--- config.mk ---
export PLATFORM = asap7
export DESIGN_NAME = wb_regfile
export DESIGN_NICKNAME = d
export VERILOG_FILES = /design/src/rtl/wb_regfile.sv
export SDC_FILE = /design/constraint.sdc
export NUM_CORES = 2
export LEC_CHECK = 0
export BUFFER_PORTS_ARGS = -buffer_cell BUFx2_ASAP7_75t_R
export CORE_ASPECT_RATIO = 1.5
export CORE_MARGIN = 1
export CORE_UTILIZATION = 30
export CORNER = TC
export DETAILED_ROUTE_END_ITERATION = 7
export HOLD_SLACK_MARGIN = 2.0
export SLEW_MARGIN = 10
export SYNTH_ARGS = -nofsm -noshare
export SYNTH_HDL_FRONTEND = slang
export SYNTH_SLANG_ARGS = --single-unit
--- constraint.sdc ---
# times in ps, capacitances in fF
create_clock -name clk -period 481 [get_ports clk]
set_input_delay 96.2 -clock clk [delete_from_list [all_inputs] [get_ports clk]]
set_output_delay 96.2 -clock clk [all_outputs]
set_load 0.5 [all_outputs]
--- src/rtl/wb_regfile.sv ---
// Writeback register file: commits EX_WB results into NUM_REGS flop-based registers, returns
// registered operands with write-first bypass, and emits a commit trace and retired-op counter.
// ex_wb_reg layout (MSB..LSB): {alu_result[XLEN-1:0], alu_result_ready, reg_wr_addr[ADDR_W-1:0], reg_wr_en}
module wb_regfile #(
    parameter int XLEN     = 32,
    parameter int NUM_REGS = 32,
    parameter int ADDR_W   = 5
) (
    input  logic                     clk,
    input  logic                     reset_n,
    input  logic [XLEN+ADDR_W+1:0]   ex_wb_reg,
    input  logic [ADDR_W-1:0]        rs1_addr,
    input  logic [ADDR_W-1:0]        rs2_addr,
    input  logic                     rd_req,
    output logic [XLEN-1:0]          alu_reg_input_a,
    output logic [XLEN-1:0]          alu_reg_input_b,
    output logic                     wb_valid,
    output logic [ADDR_W-1:0]        wb_addr,
    output logic [XLEN-1:0]          wb_data,
    output logic [31:0]              retired_count
);

    logic [XLEN-1:0]   alu_result_s;
    logic              accept_s;
    logic [ADDR_W-1:0] wr_addr_s;
    logic              wr_en_s;
    logic              commit_s;
    logic [XLEN-1:0]   op_a_s;
    logic [XLEN-1:0]   op_b_s;
    logic [XLEN-1:0]   regs_r [NUM_REGS];

    assign alu_result_s = ex_wb_reg[XLEN+ADDR_W+1:ADDR_W+2];
    assign accept_s     = ex_wb_reg[ADDR_W+1];
    assign wr_addr_s    = ex_wb_reg[ADDR_W:1];
    assign wr_en_s      = ex_wb_reg[0];
    assign commit_s     = accept_s && wr_en_s && (wr_addr_s != {ADDR_W{1'b0}});

    // Operand selection: x0 reads zero, a same-edge commit wins over stored contents.
    always_comb begin
        op_a_s = {XLEN{1'b0}};
        op_b_s = {XLEN{1'b0}};
        if (rs1_addr == {ADDR_W{1'b0}}) begin
            op_a_s = {XLEN{1'b0}};
        end else if (commit_s && (wr_addr_s == rs1_addr)) begin
            op_a_s = alu_result_s;
        end else begin
            op_a_s = regs_r[rs1_addr];
        end
        if (rs2_addr == {ADDR_W{1'b0}}) begin
            op_b_s = {XLEN{1'b0}};
        end else if (commit_s && (wr_addr_s == rs2_addr)) begin
            op_b_s = alu_result_s;
        end else begin
            op_b_s = regs_r[rs2_addr];
        end
    end

    // Register file storage; entry 0 is never written because commit excludes address 0.
    always_ff @(posedge clk or negedge reset_n) begin
        if (!reset_n) begin
            for (int i = 0; i < NUM_REGS; i++) begin
                regs_r[i] <= {XLEN{1'b0}};
            end
        end else if (commit_s) begin
            regs_r[wr_addr_s] <= alu_result_s;
        end
    end

    // Operand outputs: sampled on rd_req, otherwise held.
    always_ff @(posedge clk or negedge reset_n) begin
        if (!reset_n) begin
            alu_reg_input_a <= {XLEN{1'b0}};
            alu_reg_input_b <= {XLEN{1'b0}};
        end else if (rd_req) begin
            alu_reg_input_a <= op_a_s;
            alu_reg_input_b <= op_b_s;
        end
    end

    // Commit trace and retired counter; trace address/data follow the bus every cycle.
    always_ff @(posedge clk or negedge reset_n) begin
        if (!reset_n) begin
            wb_valid      <= 1'b0;
            wb_addr       <= {ADDR_W{1'b0}};
            wb_data       <= {XLEN{1'b0}};
            retired_count <= 32'd0;
        end else begin
            wb_valid <= commit_s;
            wb_addr  <= wr_addr_s;
            wb_data  <= alu_result_s;
            if (accept_s) begin
                retired_count <= retired_count + 32'd1;
            end
        end
    end

endmodule

==> metrics <==
largest net degree at the start of global routing=between 100 and 150; TritonCTS clock tree=built; drt drc=0; synth top area cells=DFFASRHQNx1, OA211x2, AO21x1; share of layout cells above drive strength 1=between 20% and 30%; Pwr per Cell Area=between 8000 and 9000 nW/um^2; vias in the first global route=roughly 68000; CP Buf/Inv Count=3; Worst Hold Depth=1; relative slew slack=-0.910%; DRT Wirelength=about 35 mm; final hold violation count=0; commonest cells after routing, fill and taps aside=AO21x1, DFFASRHQNx1, TIEHIx1, NOR2x1, OA211x2; CP max FO=74; top cell type's share of synthesized area=between 40% and 50%; CP cell instances=BUFx8, BUFx24, BUFx6f, OA211x2, OR3x1, OA211x2, OR3x1, AND3x1, AO221x1; skew final=roughly 14 ps; Avg Vias per Cell=around 8.6; core area=roughly 3300 sq um; Die Footprint=roughly 3600 sq um; Die Ht=72.6 um; via count=between 80000 and 90000; first-pass GRT wire length=~47 mm; mean post-synth cell area=between 0.1 and 0.15 sq um; post-DP HPWL=approximately 22 mm; cells on worst reg2reg path=7; Reg clk slew, reported paths=approximately 19 ps; violation count after the first detailed-route iteration=approximately 2700; Overflow after GRT=0; WS Path Type=in -> reg; fin crit share=just over 80%; commonest non-fill, non-tap cell in the layout=AO21x1; worst-margin pin slew=about 320 ps; post-synthesis sequential area ratio=42.9%; CTS buffer count=66; critical path depth in cells=9; Worst Setup Start Kind=primary input; Max Freq=between 2 and 3 GHz; number of distinct library cells after synthesis=33; CP max stage delay=53 ps; standby leakage power=between 0.7 and 0.8 uW; num rows=261; maxcap violations=0; status=finished, violations left; clock root buffer=BUFx16f; CTS sink count=around 1100; delay-heaviest family, CP=buffers and inverters; arrival time worst endpoint=around 490 ps; Synth Cell Area=996 sq um; DIE WIDTH=about 49 um; crit path time final=roughly 390 ps; largest area contributor in the netlist=DFFASRHQNx1; violated checks=slew limit; # IOs=about 190; total track usage=between 10% and 20%; Layout Cells excl Fill=9345; HP Class=in -> reg; nets@finish=slightly below 9000; R2R Setup Slk=92 ps; Avg WL per Cell=between 3 and 4 um; synthesis-to-finish area growth=10.7%; Slowest cell on crit path=BUFx6f; IO Port Bufs=around 190; Placed Cells=9209; Worst Path Required=575 ps; total of warnings raised by yosys=1; Antenna diodes=0; RSZ-0062 raised after global routing=false; Final Power=just under 9000 uW; fillers=15000; clk buf depth=3; CTS H-tree lvls=3; Starting Density=30.1%; postcts setup bufs=0; setup TNS=0 ps; Seq cells post-synth=~1100; placer congestion estimate=0.597; worst skew pair latency=between 100 and 150 ps; Routed Antenna Nets=0; # setup viols final=0; fin. max-slew vios=7; TritonRoute pass-1 iters=5; Syn Inst Count=7638; hold slack=about 29 ps; Setup crit end kind=register; maximum VDD drop=3.46 mV
logic make-up after synthesis:
logic type / after synthesis / share of synthesized area [%]
xor+xnor: 41 / 0.662
buf+inv: 1467 / 8.62
simple gates: 2573 / 22.8
compound gates: 2430 / 25.1
other cells: 1 / 0.00439
flops: 1126 / 42.9
Yosys cell counts:
| cell | n |
|---|---|
| AO22x1 | 4 |
| INVx2 | 1 |
| AND3x1 | 144 |
| AND2x2 | 106 |
| AO222x2 | 6 |
| XNOR2x1 | 1 |
| OR4x1 | 66 |
| OAI21x1 | 46 |
| AOI221x1 | 3 |
| AOI21x1 | 5 |
| AO221x1 | 87 |
| AND5x1 | 2 |
| OA21x2 | 173 |
| INVx1 | 733 |
| BUFx3 | 12 |
| OAI22x1 | 4 |
| NOR2x1 | 1040 |
| XNOR2x2 | 40 |
| NAND2x1 | 863 |
| OR5x2 | 1 |
| BUFx2 | 720 |
| OR3x1 | 298 |
| AO21x1 | 1185 |
| AOI22x1 | 1 |
| OR2x2 | 35 |
| AO32x1 | 16 |
| OA211x2 | 900 |
| BUFx4f | 1 |
| OR4x2 | 2 |
| DFFASRHQNx1 | 1126 |
| TIEHIx1 | 1 |
| OR5x1 | 9 |
| AND4x1 | 7 |
layer usage:
metal | vias up | wire [um] | GRT usage (%)
M3 | 6733 | 18000 | 24.7
M5 | 25 | 1520 | 3.21
M7 | - | 34 | 0.0938
M1 | 26600 | - | -
M6 | 14 | 33 | 0.0668
M2 | 46000 | 10700 | 23.6
M4 | 708 | 4380 | 2.70
metrics by stage:
step                      cell area, sq um  setup WS [ps]  utilization, %
after CTS                             1100           92.9            33.3
after floorplan                       1040           96.0               -
final                                 1100           86.5            33.3
after global placement                1060           25.3            32.2
after detailed placement              1060           25.1            32.2
after global routing                  1100           84.2            33.3
registers in the layout, summed over array words and instances (netlist names):
register         cells
wb_addr              5
regs_r             992
retired_count       32
wb_data             32
alu_reg_input_b     32
wb_valid             1
alu_reg_input_a     32
layout make-up:
type | count | area, sq um | area share, %
flip-flops and latches | 1126 | 427 | 38.7
clock inverters | 18 | 2.90 | 0.263
tie cells | 1126 | 49.3 | 4.47
clock buffers | 97 | 33.0 | 2.99
multi-input cells | 5044 | 483 | 43.8
well taps | 653 | 19.0 | 1.73
repair buffers | 547 | 56.0 | 5.08
inverters | 734 | 32.4 | 2.94
final timing paths:
| check | startpoint | endpoint |
|---|---|---|
| max reg2reg | retired_count[7] | retired_count[30] |
| min reg2reg | retired_count[30] | retired_count[30] |
| max | rs1_addr[1] | alu_reg_input_a[31] |
| min | ex_wb_reg[15] | wb_data[8] |
| max in group asynchronous | reset_n | regs_r[56] |
| min in group asynchronous | reset_n | regs_r[509] |
timing repair:
action                                 4_1_cts  5_1_grt
endpoints found under the hold margin       40        0
hold buffers                                21        0
resized for setup                            0        0
report_power, final:
group          internal, uW  total (uW)  leakage [uW]  switching (uW)
Sequential             3250        3810         0.216             561
Combinational          1300        2440         0.467            1140
Clock                  1550        2620        0.0555            1070
Total                  6100        8870         0.739            2770
No activity file was read; power rests on OpenSTA's default activity.
